==> src/rtl/ultrasound_scheduler_pkg.sv <==
// Shared definitions for the ultrasound scan scheduler and its consumers
// (main FSM, orientation and path math).
//   - us_state_e     : scheduler FSM states
//   - LOC_* params   : width and bit positions of the {theta, r} location word
//   - us_echo_t      : best-echo-so-far record
//   - pack_location  : builds the location word, zero when nothing was found
package ultrasound_pkg;

  localparam int LOC_R_W       = 8;
  localparam int LOC_THETA_W   = 4;
  localparam int LOC_W         = LOC_THETA_W + LOC_R_W;
  localparam int LOC_R_LSB     = 0;
  localparam int LOC_R_MSB     = LOC_R_LSB + LOC_R_W - 1;
  localparam int LOC_THETA_LSB = LOC_R_MSB + 1;
  localparam int LOC_THETA_MSB = LOC_THETA_LSB + LOC_THETA_W - 1;

  localparam int TIMER_W       = 32;
  localparam int MASK_W        = 16;

  typedef enum logic [2:0] {
    ST_IDLE,
    ST_SELECT,
    ST_SETTLE,
    ST_TRIGGER,
    ST_WAIT,
    ST_GUARD,
    ST_DONE
  } us_state_e;

  typedef struct packed {
    logic                   found;
    logic [LOC_THETA_W-1:0] theta;
    logic [LOC_R_W-1:0]     r;
  } us_echo_t;

  function automatic logic [LOC_W-1:0] pack_location(input us_echo_t e);
    logic [LOC_W-1:0] loc;
    loc = '0;
    if (e.found) begin
      loc[LOC_THETA_MSB:LOC_THETA_LSB] = e.theta;
      loc[LOC_R_MSB:LOC_R_LSB]         = e.r;
    end
    return loc;
  endfunction

endpackage

==> src/rtl/ultrasound_scheduler_if.sv <==
// Signal bundle between the scan scheduler, the main FSM and the ranging core.
//   slave  modport : the scheduler (answers run_ultrasound, drives the mux,
//                    trigger and the scan results)
//   master modport : the environment (main FSM + ranging core)
// Signals:
//   run_ultrasound  start request          ultrasound_done one-cycle completion
//   range_valid     echo pulse from core   range_value     echo range
//   sensor_select   transducer mux select  trigger         fire pulse to core
//   busy            scan in progress       rover_location  {theta, r}
//   target_found    any valid echo         timeout_mask    per-sensor timeouts
interface ultrasound_scheduler_if;
  import ultrasound_pkg::*;

  logic                   run_ultrasound;
  logic                   range_valid;
  logic [LOC_R_W-1:0]     range_value;
  logic [LOC_THETA_W-1:0] sensor_select;
  logic                   trigger;
  logic                   busy;
  logic                   ultrasound_done;
  logic [LOC_W-1:0]       rover_location;
  logic                   target_found;
  logic [MASK_W-1:0]      timeout_mask;

  modport slave (
    input  run_ultrasound, range_valid, range_value,
    output sensor_select, trigger, busy, ultrasound_done,
           rover_location, target_found, timeout_mask
  );

  modport master (
    output run_ultrasound, range_valid, range_value,
    input  sensor_select, trigger, busy, ultrasound_done,
           rover_location, target_found, timeout_mask
  );

endinterface

==> src/rtl/ultrasound_scheduler_interval_timer.sv <==
// Load / count-down / expire interval timer, shared by the settle, echo
// timeout and crosstalk guard intervals.
// Ports:
//   clock, reset  system clock, synchronous active-high reset
//   load_i        load load_val_i this cycle (takes effect next cycle)
//   load_val_i    interval length N; expire_o is high on the N-th cycle
//                 after the load, N=0 behaves as N=1
//   expire_o      interval elapsed (the last cycle of the interval)
module interval_timer
  import ultrasound_pkg::*;
(
  input  logic               clock,
  input  logic               reset,
  input  logic               load_i,
  input  logic [TIMER_W-1:0] load_val_i,
  output logic               expire_o
);

  logic [TIMER_W-1:0] count_q, count_d;

  always_comb begin
    count_d = count_q;
    if (load_i) begin
      count_d = (load_val_i == '0) ? TIMER_W'(1) : load_val_i;
    end else if (count_q != '0) begin
      count_d = count_q - TIMER_W'(1);
    end
  end

  always_ff @(posedge clock) begin
    if (reset) count_q <= '0;
    else       count_q <= count_d;
  end

  // The count reads N in the first cycle after the load, so it reaches 1
  // exactly on the N-th cycle.
  assign expire_o = (count_q == TIMER_W'(1));

endmodule

==> src/rtl/ultrasound_scheduler.sv <==
// Round-robin scan of up to 16 ultrasound transducers through one shared
// ranging core. Each run selects every sensor in turn, waits for the mux to
// settle, fires the core, waits for an echo (or times out), then holds a
// quiet guard gap. The nearest in-range echo is reported as {theta, r}.
// Ports:
//   clock, reset  system clock, synchronous active-high reset
//   bus (slave)   run/done handshake, ranging core signals, scan results
module ultrasound_scheduler
  import ultrasound_pkg::*;
#(
  parameter int unsigned        NUM_SENSORS    = 12,
  parameter int unsigned        SETTLE_CYCLES  = 27,
  parameter int unsigned        TIMEOUT_CYCLES = 1350000,
  parameter int unsigned        GUARD_CYCLES   = 270000,
  parameter logic [LOC_R_W-1:0] MIN_RANGE      = 8'd1,
  parameter logic [LOC_R_W-1:0] MAX_RANGE      = 8'd240
) (
  input  logic                   clock,
  input  logic                   reset,
  ultrasound_scheduler_if.slave  bus
);

  us_state_e              state_q, state_d;
  logic [LOC_THETA_W-1:0] idx_q, idx_d;
  us_echo_t               scratch_q, scratch_d;
  logic [MASK_W-1:0]      mask_q, mask_d;

  logic [LOC_THETA_W-1:0] sel_q, sel_d;
  logic                   trig_q, trig_d;
  logic                   busy_q, busy_d;
  logic                   done_q, done_d;
  logic [LOC_W-1:0]       loc_q, loc_d;
  logic                   found_q, found_d;
  logic [MASK_W-1:0]      tmask_q, tmask_d;

  logic                   timer_load;
  logic [TIMER_W-1:0]     timer_val;
  logic                   timer_expire;

  logic                   echo_in_range;
  logic                   last_sensor;
  logic                   scan_end;

  interval_timer u_timer (
    .clock      (clock),
    .reset      (reset),
    .load_i     (timer_load),
    .load_val_i (timer_val),
    .expire_o   (timer_expire)
  );

  assign echo_in_range = (bus.range_value >= MIN_RANGE) &&
                         (bus.range_value <= MAX_RANGE);
  assign last_sensor   = (32'(idx_q) >= NUM_SENSORS - 32'd1);

  always_comb begin
    state_d    = state_q;
    idx_d      = idx_q;
    scratch_d  = scratch_q;
    mask_d     = mask_q;
    timer_load = 1'b0;
    timer_val  = '0;
    scan_end   = 1'b0;

    unique case (state_q)
      ST_IDLE: begin
        if (bus.run_ultrasound) begin
          scratch_d.found = 1'b0;
          scratch_d.theta = '0;
          scratch_d.r     = 8'hFF;
          mask_d          = '0;
          idx_d           = '0;
          state_d         = ST_SELECT;
        end
      end
      ST_SELECT: begin
        timer_load = 1'b1;
        timer_val  = TIMER_W'(SETTLE_CYCLES);
        state_d    = ST_SETTLE;
      end
      ST_SETTLE: begin
        if (timer_expire) state_d = ST_TRIGGER;
      end
      ST_TRIGGER: begin
        timer_load = 1'b1;
        timer_val  = TIMER_W'(TIMEOUT_CYCLES);
        state_d    = ST_WAIT;
      end
      ST_WAIT: begin
        // An echo on the expiry cycle still counts as an echo, so
        // range_valid is tested before the timeout.
        if (bus.range_valid) begin
          // Strict less-than keeps the lowest index on equal ranges.
          if (echo_in_range &&
              (!scratch_q.found || (bus.range_value < scratch_q.r))) begin
            scratch_d.found = 1'b1;
            scratch_d.theta = idx_q;
            scratch_d.r     = bus.range_value;
          end
          timer_load = 1'b1;
          timer_val  = TIMER_W'(GUARD_CYCLES);
          state_d    = ST_GUARD;
        end else if (timer_expire) begin
          mask_d[idx_q] = 1'b1;
          timer_load    = 1'b1;
          timer_val     = TIMER_W'(GUARD_CYCLES);
          state_d       = ST_GUARD;
        end
      end
      ST_GUARD: begin
        if (timer_expire) begin
          if (last_sensor) begin
            scan_end = 1'b1;
            state_d  = ST_DONE;
          end else begin
            idx_d   = idx_q + 4'd1;
            state_d = ST_SELECT;
          end
        end
      end
      ST_DONE: begin
        state_d = ST_IDLE;
      end
      default: begin
        state_d = ST_IDLE;
      end
    endcase
  end

  // Outputs are registered from the next-state decode so each one is valid
  // in the same cycle as the state it belongs to.
  always_comb begin
    sel_d   = sel_q;
    loc_d   = loc_q;
    found_d = found_q;
    tmask_d = tmask_q;
    trig_d  = (state_d == ST_TRIGGER);
    busy_d  = (state_d != ST_IDLE);
    done_d  = scan_end;
    if (state_d == ST_SELECT) sel_d = idx_d;
    if (scan_end) begin
      loc_d   = pack_location(scratch_q);
      found_d = scratch_q.found;
      tmask_d = mask_q;
    end
  end

  always_ff @(posedge clock) begin
    if (reset) begin
      state_q <= ST_IDLE;
      idx_q   <= '0;
      sel_q   <= '0;
      trig_q  <= 1'b0;
      busy_q  <= 1'b0;
      done_q  <= 1'b0;
      loc_q   <= '0;
      found_q <= 1'b0;
      tmask_q <= '0;
    end else begin
      state_q <= state_d;
      idx_q   <= idx_d;
      sel_q   <= sel_d;
      trig_q  <= trig_d;
      busy_q  <= busy_d;
      done_q  <= done_d;
      loc_q   <= loc_d;
      found_q <= found_d;
      tmask_q <= tmask_d;
    end
  end

  // Scan scratch is always initialised on an accepted start, so it carries
  // no reset.
  always_ff @(posedge clock) begin
    scratch_q <= scratch_d;
    mask_q    <= mask_d;
  end

  assign bus.sensor_select   = sel_q;
  assign bus.trigger         = trig_q;
  assign bus.busy            = busy_q;
  assign bus.ultrasound_done = done_q;
  assign bus.rover_location  = loc_q;
  assign bus.target_found    = found_q;
  assign bus.timeout_mask    = tmask_q;

endmodule
==> src/flat_wrapper.sv <==
// flat-port wrapper written by rule: the top's interface ports become plain ports
module ultrasound_scheduler_flat import ultrasound_pkg::*;
#(
  parameter int unsigned        NUM_SENSORS    = 12,
  parameter int unsigned        SETTLE_CYCLES  = 27,
  parameter int unsigned        TIMEOUT_CYCLES = 1350000,
  parameter int unsigned        GUARD_CYCLES   = 270000,
  parameter logic [LOC_R_W-1:0] MIN_RANGE      = 8'd1,
  parameter logic [LOC_R_W-1:0] MAX_RANGE      = 8'd240
)
  (clock, reset, bus_run_ultrasound, bus_range_valid, bus_range_value, bus_sensor_select, bus_trigger, bus_busy, bus_ultrasound_done, bus_rover_location, bus_target_found, bus_timeout_mask);
  ultrasound_scheduler_if bus_i ();
  input  logic clock;
  input  logic reset;
  input wire logic [$bits(bus_i.run_ultrasound)-1:0] bus_run_ultrasound;
  input wire logic [$bits(bus_i.range_valid)-1:0] bus_range_valid;
  input wire logic [$bits(bus_i.range_value)-1:0] bus_range_value;
  output wire logic [$bits(bus_i.sensor_select)-1:0] bus_sensor_select;
  output wire logic [$bits(bus_i.trigger)-1:0] bus_trigger;
  output wire logic [$bits(bus_i.busy)-1:0] bus_busy;
  output wire logic [$bits(bus_i.ultrasound_done)-1:0] bus_ultrasound_done;
  output wire logic [$bits(bus_i.rover_location)-1:0] bus_rover_location;
  output wire logic [$bits(bus_i.target_found)-1:0] bus_target_found;
  output wire logic [$bits(bus_i.timeout_mask)-1:0] bus_timeout_mask;
  assign bus_i.run_ultrasound = bus_run_ultrasound;
  assign bus_i.range_valid = bus_range_valid;
  assign bus_i.range_value = bus_range_value;
  assign bus_sensor_select = bus_i.sensor_select;
  assign bus_trigger = bus_i.trigger;
  assign bus_busy = bus_i.busy;
  assign bus_ultrasound_done = bus_i.ultrasound_done;
  assign bus_rover_location = bus_i.rover_location;
  assign bus_target_found = bus_i.target_found;
  assign bus_timeout_mask = bus_i.timeout_mask;
  ultrasound_scheduler #(.NUM_SENSORS(NUM_SENSORS), .SETTLE_CYCLES(SETTLE_CYCLES), .TIMEOUT_CYCLES(TIMEOUT_CYCLES), .GUARD_CYCLES(GUARD_CYCLES), .MIN_RANGE(MIN_RANGE), .MAX_RANGE(MAX_RANGE)) u_core (.clock(clock), .reset(reset), .bus(bus_i));
endmodule
==> config.mk <==
export PLATFORM = ihp-sg13g2
export DESIGN_NAME = ultrasound_scheduler_flat
export DESIGN_NICKNAME = d
export VERILOG_FILES = /design/src/rtl/ultrasound_scheduler_pkg.sv /design/src/rtl/ultrasound_scheduler_if.sv /design/src/rtl/ultrasound_scheduler_interval_timer.sv /design/src/rtl/ultrasound_scheduler.sv /design/src/flat_wrapper.sv
export SDC_FILE = /design/constraint.sdc
export NUM_CORES = 1
export LEC_CHECK = 0
export BUFFER_PORTS_ARGS = -buffer_cell sg13g2_buf_4
export CORE_MARGIN = 25
export CORE_UTILIZATION = 40
export CTS_BUF_LIST = sg13g2_buf_4 sg13g2_buf_8
export CTS_CLUSTER_SIZE = 4
export DETAILED_ROUTE_END_ITERATION = 8
export SETUP_SLACK_MARGIN = 0.15
export SLEW_MARGIN = 40
export SYNTH_ARGS = -nofsm -noshare
export SYNTH_HDL_FRONTEND = slang
export SYNTH_SLANG_ARGS = --single-unit
export TNS_END_PERCENT = 10
==> constraint.sdc <==
create_clock -name clock -period 4 [get_ports clock]
set_clock_uncertainty 0.2 [all_clocks]
set_input_delay 0.6 -clock clock [delete_from_list [all_inputs] [get_ports clock]]
set_output_delay 0.6 -clock clock [all_outputs]
set_load 0.05 [all_outputs]
# After elaboration in Yosys (flattened, before gate mapping)
# Index checks and enable logic that the tools add are counted.
# W data, S select, Z words.
# totals
latch_bits	0
n_memories	0
register_bits	104
elab_cells	84
out_inout_bits	36
rom_bits	0
ramBits	0
# classes
div	0
shift	0
n_mul	0
order_cmp	6
n_bitwise	1
muxes	34
n_reduce_logical	14
eq_ne	13
addsub	2
# ops
op	n
$mux W32	4
$pmux W32 S3	1
$mux W16	3
$mux W13	3
$eq A32 B1 Y1 const B	1
$logic_not A32 Y1	1
$pmux W16 S2	1
$reduce_bool A32 Y1	1
$sub A32 B1 Y32 const B	1
$pmux W13 S2	1
$mux W19	1
$mux W3	6
$pmux W3 S6	1
$or A16 B16 Y16	1
$mux W12	1
$mux W4	3
$eq A3 B2 Y1 const B	3
$ge A8 B1 Y1 const B	1
$le A8 B8 Y1 const B	1
$lt A8 B8 Y1	1
$pmux W4 S2	1
$reduce_and A4 Y1	2
$eq A3 B1 Y1 const B	2
$eq A3 B3 Y1 const B	2
other kinds (16)	27

# Longest topological paths before layout
# Gate-level depths: netlist (run 1).
# logic_depth
ltp_word	8
ltp_mapped	9
depth_no_buf	6

# Cells and area by module
# A second synthesis (run 1) with hierarchy kept.
# hier_totals
cells_unflattened	615
area_unflattened_um2	9982.6
# modules_own_cells
mod	area_per_inst_um2	n_inst	cells_each
ultrasound_scheduler	6158.0	1	356
interval_timer	3824.7	1	259

# Worst setup path after synthesis (run 1)
# Ideal clock, no wire load.
# synth_path
kind	input -> register
start	in bus_range_value[6]
end	reg u_core.scratch_q[10] in the netlist's numbering
setup_ps	117
arrival_time_ps	1461
cell_stages	8
n_path_buf	2
required_time_ps	3683
path_slack_ps	2222
path_cell_list	nand2b_1 > a221oi_1 > o21ai_1 > a21o_1 > buf_1 > a21oi_1 > buf_1 > a21o_1
# synth_via
elab_chain_len	5
word_cells_on_any_way	8
# synth_lines
element	line	source
start: declaration	flat_wrapper.sv:17	input wire logic [$bits(bus_i.range_value)-1:0] bus_range_value;
$ge A8 B1 Y1 (tied with other cells)	ultrasound_scheduler.sv:52	assign echo_in_range = (bus.range_value >= MIN_RANGE) &&
$logic_and A1 B1 Y1 / $logic_or A1 B1 Y1 (equally long branches)	ultrasound_scheduler.sv:52, ultrasound_scheduler.sv:95	
$logic_and A1 B1 Y1 *	ultrasound_scheduler.sv:94	if (echo_in_range &&
$ne A2 B1 Y1 (no line) *	n/a	
$reduce_and A4 Y1 (no line) *	n/a	
end signal: assignment	ultrasound_scheduler.sv:175	scratch_q <= scratch_d;
end: declaration	ultrasound_scheduler.sv:25	us_echo_t scratch_q, scratch_d;
# Mark *: on every way between the ends. The rest lies on a longest branch, timed or not.
# A chain may end at the register's enable or synchronous reset.

# Worst setup path after layout (run 1)
# layout_path
start	reg u_core.u_timer.count_q[16]
end	reg u_core.loc_q[10] (netlist: u_core.bus.rover_location[10])
# layout_via
elab_chain_len	3
# layout_lines
element	line	source
start: declaration	ultrasound_scheduler_interval_timer.sv:19	logic [TIMER_W-1:0] count_q, count_d;
start signal: assignment	ultrasound_scheduler_interval_timer.sv:32	else count_q <= count_d;
$eq A32 B1 Y1	ultrasound_scheduler_interval_timer.sv:37	assign expire_o = (count_q == TIMER_W'(1));
$mux W1	ultrasound_scheduler.sv:111	if (timer_expire) begin
$mux W1	ultrasound_scheduler.sv:65	unique case (state_q)
end signal: assignment	ultrasound_scheduler.sv:166	loc_q <= loc_d;
end: declaration	ultrasound_scheduler.sv:32	logic [LOC_W-1:0] loc_q, loc_d;
# No other way between the ends.

==> impl_metrics.py, run 1 <==
metrics = {
    "synthesis": {
        "synth-warning-count": 1,
        "synthDistinctLibCells": 33,
        "synth_common_cells": "104 x dfrbpq_1, 93 x nand2_1, 65 x a21oi_1",
        "yosysMostFrequentCell": "dfrbpq_1",
        "synthTopCellsByArea": "dfrbpq_1 54%, nand2_1 7.1%, a21oi_1 6.2%",
        "syn-cell-area_um2": 9442,
        "syn-instance-count": 570,
        "synth_area_per_cell_um2": 16.57,
        "synth_top_area_share_pct": 53.96,
        "synth_seq_area_share_pct": 53.96,
        "ys_seq_elements": 104,
        "synth_flop_cell": "dfrbpq_1",
        "synth_top_area_cell": "dfrbpq_1",
    },
    "final_layout": {
        "fin_cells": 732,
        "multiInputGateArea_um2": 3845,
        "drive_above_1_share_pct": 10.93,
        "final_nets": 738,
        "area_growth_pct": 18.12,
        "diodes": 0,
        "fin_area_um2": 11150,
        "regArea_um2": 5095,
        "final_util_pct": 48.17,
        "nFillCells": 1385,
    },
    "cts": {
        "clkLatencyLatePin_ns": 0.24,
        "cts_resized": 0,
        "cts_buffer_depth": 2,
        "postCtsSetupBuffers": 0,
        "cts_tree": "built",
        "clock_sinks": 104,
        "hold_buffers": 0,
        "htree_levels": 4,
        "clk_pin_slew_worst_paths_ns": 0.03,
        "numCtsBuffers": 17,
        "clock-root-buffer": "buf_8",
    },
    "global_route": {
        "grt_overflow": 0,
        "grt_pass1_vias": 4266,
        "antenna_found_initial": 0,
        "grt_use_total_pct": 5.563,
        "grt_pass1_wl_um": 26880,
        "grt_max_degree": 17,
    },
    "die": {
        "fp-row-count": 40,
        "fp.coreArea_um2": 23150,
        "initial_core_util_pct": 40.78,
        "die_y_um": 203.6,
        "n_tap_cell": 0,
        "die-area_um2": 41470,
        "die_x_um": 203.6,
        "io_pins": 48,
    },
    "place": {
        "place_inst": 707,
        "dp_hpwl_um": 12910,
        "place_congestion": 0.5058,
        "dpl_worst_slack_ns": 1.782,
        "io_buffers": 47,
        "dpl_cell_area_um2": 10710,
    },
    "run_status": {
        "status": "finished, violations left",
        "violations": "fanout limit",
    },
    "routing": {
        "via_count": 4146,
        "drtIter0Drc": 219,
        "metal4_wirelength_um": 406,
        "routedWlPerCell_um": 22.45,
        "dr.pass1.iters": 4,
        "viasPerCell": 5.664,
        "wl_metal2_um": 9131,
        "postRouteWirelength_um": 16440,
        "wl_metal3_um": 6897,
        "drt.antenna.violating_nets": 0,
        "drcViolationCount": 0,
    },
    "sta": {
        "fin_ws_ns": 1.751,
        "whs_ns": 0.08195,
        "slew_headroom_pct": 81.93,
        "max_slew.worst_pin.slew_ns": 0.4531,
        "setup_viol": 0,
        "hold_violations": 0,
        "fmax_mhz": 444.6,
        "rsz0062_at_grt": "no",
        "drv_fanout": 1,
        "fin_crit_sh_pct": 56.23,
        "maxSlewViolCount": 0,
        "min_period_ns": 2.249,
        "finalSetupTns_ns": 0,
    },
    "worst_setup_path": {
        "crit_path_frequent_cell": "nand3_1",
        "cp_cell_sequence": "nor4_2, nand3_1, or4_1, nor3_2, buf_1, nand3_1, a21oi_1",
        "cp_slowest_stage_delay_ns": 0.39,
        "crit_type": "reg2reg",
        "critPathLaunchType": "register",
        "cp_max_fo": 8,
        "worstSetupEndpointType": "register",
        "required_ns": 3.90,
        "cpMaxStageDelayCell": "nand3_1",
        "arrival_ns": 2.15,
    },
    "min_path": {
        "hold_path_class": "reg2reg",
    },
    "pwr": {
        "ir_drop_uv": 3055,
        "total_power_mw": 3.038,
        "leakage_nw": 794.1,
        "p_per_area_nw_per_um2": 272.4,
    },
    "flow_run": {
        "drv_cap": 0,
    },
}
## cell type report
class	count	area share, %
multi-input cells	400	34.47
repair buffers	74	7.874
clock inverters	8	0.3904
inverters	25	1.220
tie cells	104	6.768
flip-flops and latches	104	45.68
clock buffers	17	3.595
## cells by family after synthesis
logic type / synth area share (%)
AO/OA/AOI/OAI: 12.72
XOR/XNOR: 2.306
buffers and inverters: 5.246
flip-flops: 53.96
multiplexers: 0.5765
other: 0.07687
AND/OR/NAND/NOR: 25.12
## flip-flops by register name, indices dropped and copies added (netlist names)
signal                      count
u_core.bus.rover_location      12
u_core.idx_q                    4
u_core.bus.ultrasound_done      1
u_core.bus.trigger              1
u_core.mask_q                  16
u_core.scratch_q               13
u_core.u_timer.count_q         32
u_core.bus.busy                 1
u_core.bus.target_found         1
u_core.bus.timeout_mask        16
u_core.state_q                  3
u_core.bus.sensor_select        4
## layer usage
| layer | up-vias | track usage [%] | part of all wire (%) |
|---|---|---|---|
| Metal5 | - | 0 | 0 |
| Metal4 | 0 | 0.1266 | 2.5 |
| Metal3 | 74 | 8.509 | 42 |
| Metal2 | 1831 | 14.25 | 56 |
| Metal1 | 2241 | - | - |
## where the power goes
part	total, mW	internal (mW)	switching (mW)
sequential	1.67	1.59	0.0833
clock	0.569	0.316	0.252
combinational	0.795	0.307	0.488
## final timing paths
path	startpoint	endpoint	slack, ns	cells past startpoint
worst max register to register	u_core.u_timer.count_q[16]$_SDFFE_PP0P_	u_core.bus.rover_location[10]$_SDFFE_PP0P_	1.75	7
worst min-delay path	u_core.mask_q[12]$_SDFFCE_PN0P_	u_core.mask_q[12]$_SDFFCE_PN0P_	0.08	2
worst max-delay path	u_core.u_timer.count_q[16]$_SDFFE_PP0P_	u_core.bus.rover_location[10]$_SDFFE_PP0P_	1.75	7
worst min register to register	u_core.mask_q[12]$_SDFFCE_PN0P_	u_core.mask_q[12]$_SDFFCE_PN0P_	0.08	2
## worst max-delay path: cells and delay by family (launching register included)
family,cells,cell delay [ns]
DFF,1,0.22
buffers and inverters,1,0.22
and+or+nand+nor,5,1.39
AOI/OAI and AO/OA,1,0.10
## cell usage in the layout, fill, tap and decap left out
cell      synthesis  routed
buf_4             3      47
a21o_1            7       7
nand2_2           2       2
inv_1            25      33
nor3_1           12      12
nand3_1          20      20
buf_1            27      27
nand2_1          93      93
and2_1            7       7
xor2_1            9       9
o21ai_1          42      42
or2_1            10      10
nor4_1           11      11
nor4_2           12      12
nor2b_1          17      17
dfrbpq_1        104     104
xnor2_1           6       6
a22oi_1           9       9
mux2_1            3       3
or3_1             4       4
nand2b_1         13      13
and3_1            4       4
nand3b_1          4       4
buf_8             2      17
nand4_1           6       6
nor3_2            2       2
or4_1             4       4
tiehi             1     104
a221oi_1          3       3
nor2_1           33      33
and4_1            2       2
a21oi_1          65      65
Note: power is estimated with default switching activity, not from simulation.
==> run 2: changes to the inputs <==
==> constraint.sdc (replaced) <==
create_clock -name clock -period 1.9 [get_ports clock]
set_clock_uncertainty 0.2 [all_clocks]
set_input_delay 0.285 -clock clock [delete_from_list [all_inputs] [get_ports clock]]
set_output_delay 0.285 -clock clock [all_outputs]
set_load 0.05 [all_outputs]
==> run 2 against run 1 <==
Against the previous run: the run still ends with fanout limit unresolved; routed wire length increased by 6.9%; critical path depth increased by 3; hold slack worse by 0.048 ns; core utilization up 2.2 points; sequential power up 110%; setup slack got worse by 1.6 ns; critical path type unchanged; critical endpoint is now u_core.bus.rover_location[1]$_SDFFE_PP0P_; largest cell class unchanged; largest power group unchanged.
==> impl_metrics.py, run 2 (same netlist as run 1, synthesis figures left out) <==
metrics = {
    "run_status": {
        "status": "finished, violations left",
        "violations": "fanout limit",
    },
    "sta": {
        "min_period_ns": 1.763,
        "fmax_mhz": 567.3,
        "setup_viol": 0,
        "maxSlewViolCount": 0,
        "fin_crit_sh_pct": 92.78,
        "max_slew.worst_pin.slew_ns": 0.3758,
        "slew_headroom_pct": 85.01,
        "drv_fanout": 1,
        "finalSetupTns_ns": 0,
        "rsz0062_at_grt": "yes",
        "whs_ns": 0.03368,
        "hold_violations": 0,
    },
    "worst_setup_path": {
        "cp_cell_sequence": "nor4_2, nand3_1, buf_2, buf_8, nor4_2, nand3_1, buf_4, buf_2, nand2_1, a21oi_1",
        "reg2reg_from": "u_core.u_timer.count_q[6]$_SDFFE_PP0P_",
        "arrival_ns": 1.68,
        "required_ns": 1.82,
        "critPathLaunchType": "register",
        "cp_slowest_stage_delay_ns": 0.21,
        "cpMaxStageDelayCell": "dfrbpq_2",
        "cp_max_fo": 8,
        "crit_type": "reg2reg",
        "worstSetupEndpointType": "register",
        "crit_start": "u_core.u_timer.count_q[6]$_SDFFE_PP0P_",
    },
    "pwr": {
        "p_per_area_nw_per_um2": 592.2,
        "leakage_nw": 774.3,
        "ir_drop_uv": 23410,
        "total_power_mw": 6.912,
    },
    "cts": {
        "clk_pin_slew_worst_paths_ns": 0.03,
        "clock_sinks": 104,
        "clkLatencyLatePin_ns": 0.24,
        "htree_levels": 4,
        "clock-root-buffer": "buf_8",
        "cts_buffer_depth": 2,
        "numCtsBuffers": 17,
        "cts_tree": "built",
    },
    "die": {
        "die_y_um": 203.6,
        "initial_core_util_pct": 40.78,
        "io_pins": 48,
        "n_tap_cell": 0,
        "die-area_um2": 41470,
        "die_x_um": 203.6,
        "fp-row-count": 40,
        "fp.coreArea_um2": 23150,
    },
    "final_layout": {
        "diodes": 0,
        "final_nets": 786,
        "drive_above_1_share_pct": 14.62,
        "area_growth_pct": 23.62,
        "nFillCells": 1343,
        "final_common_cell": "tiehi",
        "largest_reg_flops": 32,
        "mostFrequentLayoutCells": "104 x tiehi, 97 x dfrbpq_1, 86 x nand2_1",
        "fin_cells": 780,
        "top_register": "u_core.u_timer.count_q",
        "final_util_pct": 50.42,
    },
    "routing": {
        "routedWlPerCell_um": 22.52,
        "drcViolationCount": 0,
        "drtIter0Drc": 266,
        "postRouteWirelength_um": 17570,
        "viasPerCell": 5.622,
        "via_count": 4385,
        "dr.pass1.iters": 4,
        "drt.antenna.violating_nets": 0,
    },
    "place": {
        "dp_hpwl_um": 13540,
        "place_inst": 727,
        "io_buffers": 47,
        "place_congestion": 0.5195,
    },
    "global_route": {
        "antenna_found_initial": 0,
        "grt_pass1_vias": 4445,
        "grt_overflow": 0,
        "grt_use_total_pct": 5.721,
        "grt_pass1_wl_um": 27730,
        "grt_max_degree": 17,
    },
    "flow_run": {
        "drv_cap": 0,
    },
    "min_path": {
        "min_from": "bus_range_value[4]",
        "hold_path_class": "in2reg",
    },
}
==> run 2: cell count changes in the layout (fill, tap and decap cells not counted), sizes merged <==
| cell | previous run | this run |
|---|---|---|
| buf | 91 | 137 |
| dlygate4sd3 | 0 | 2 |
==> run 2: final cells by class <==
| class | instances | area [µm²] | area share, % |
|---|---|---|---|
| multi-input combinational | 400 | 3899 | 33.41 |
| clock buffer | 17 | 401.0 | 3.435 |
| tie | 104 | 754.8 | 6.467 |
| inverter | 25 | 136.1 | 1.166 |
| clock inverter | 8 | 43.55 | 0.3731 |
| sequential | 104 | 5108 | 43.76 |
| timing repair buffer | 122 | 1330 | 11.39 |
==> run 2: through the flow <==
stage | setup slack (ns) | instance area (µm²)
after floorplan | 0.2487 | 10190
after global placement | 0.09543 | 10870
after detailed placement | 0.05973 | 10870
after CTS | 0.1150 | 11370
after global routing | 0.02209 | 11670
final | 0.1372 | 11670
==> run 2: routing by layer <==
| layer | global-route usage, % | wire, µm | vias to the layer above |
|---|---|---|---|
| Metal1 | - | - | 2339 |
| Metal2 | 14.57 | 9640 | 1938 |
| Metal3 | 8.682 | 7021 | 108 |
| Metal4 | 0.2953 | 903 | 0 |
| Metal5 | 0 | 0 | - |
==> run 2: where the power goes <==
part	switching (mW)	internal (mW)
registers	0.184	3.36
logic	1.20	0.976
clock network	0.522	0.665
==> run 2: critical path: cells and delay by family (launching register included) <==
| kind | cells | cell delay [ns] |
|---|---|---|
| simple gates | 5 | 0.73 |
| buf+inv | 4 | 0.45 |
| flops | 1 | 0.21 |
| compound gates | 1 | 0.06 |
==> run 2: path summary, 6_finish.rpt <==
check                                                    to  slack [ns]  cells past startpoint
setup / recovery  u_core.bus.rover_location[1]$_SDFFE_PP0P_        0.14                     10
hold / removal            u_core.scratch_q[4]$_SDFFCE_PN1P_        0.03                      3
setup reg to reg  u_core.bus.rover_location[1]$_SDFFE_PP0P_        0.14                     10
hold reg to reg              u_core.mask_q[3]$_SDFFCE_PN0P_        0.09                      2
==> run 2: repair_timing <==
action,4_1_cts,5_1_grt
resized for setup,2,27
pin swaps,1,14
hold endpoints to repair,0,2
setup endpoints to repair,42,83
setup buffers,3,23
hold buffers,0,2
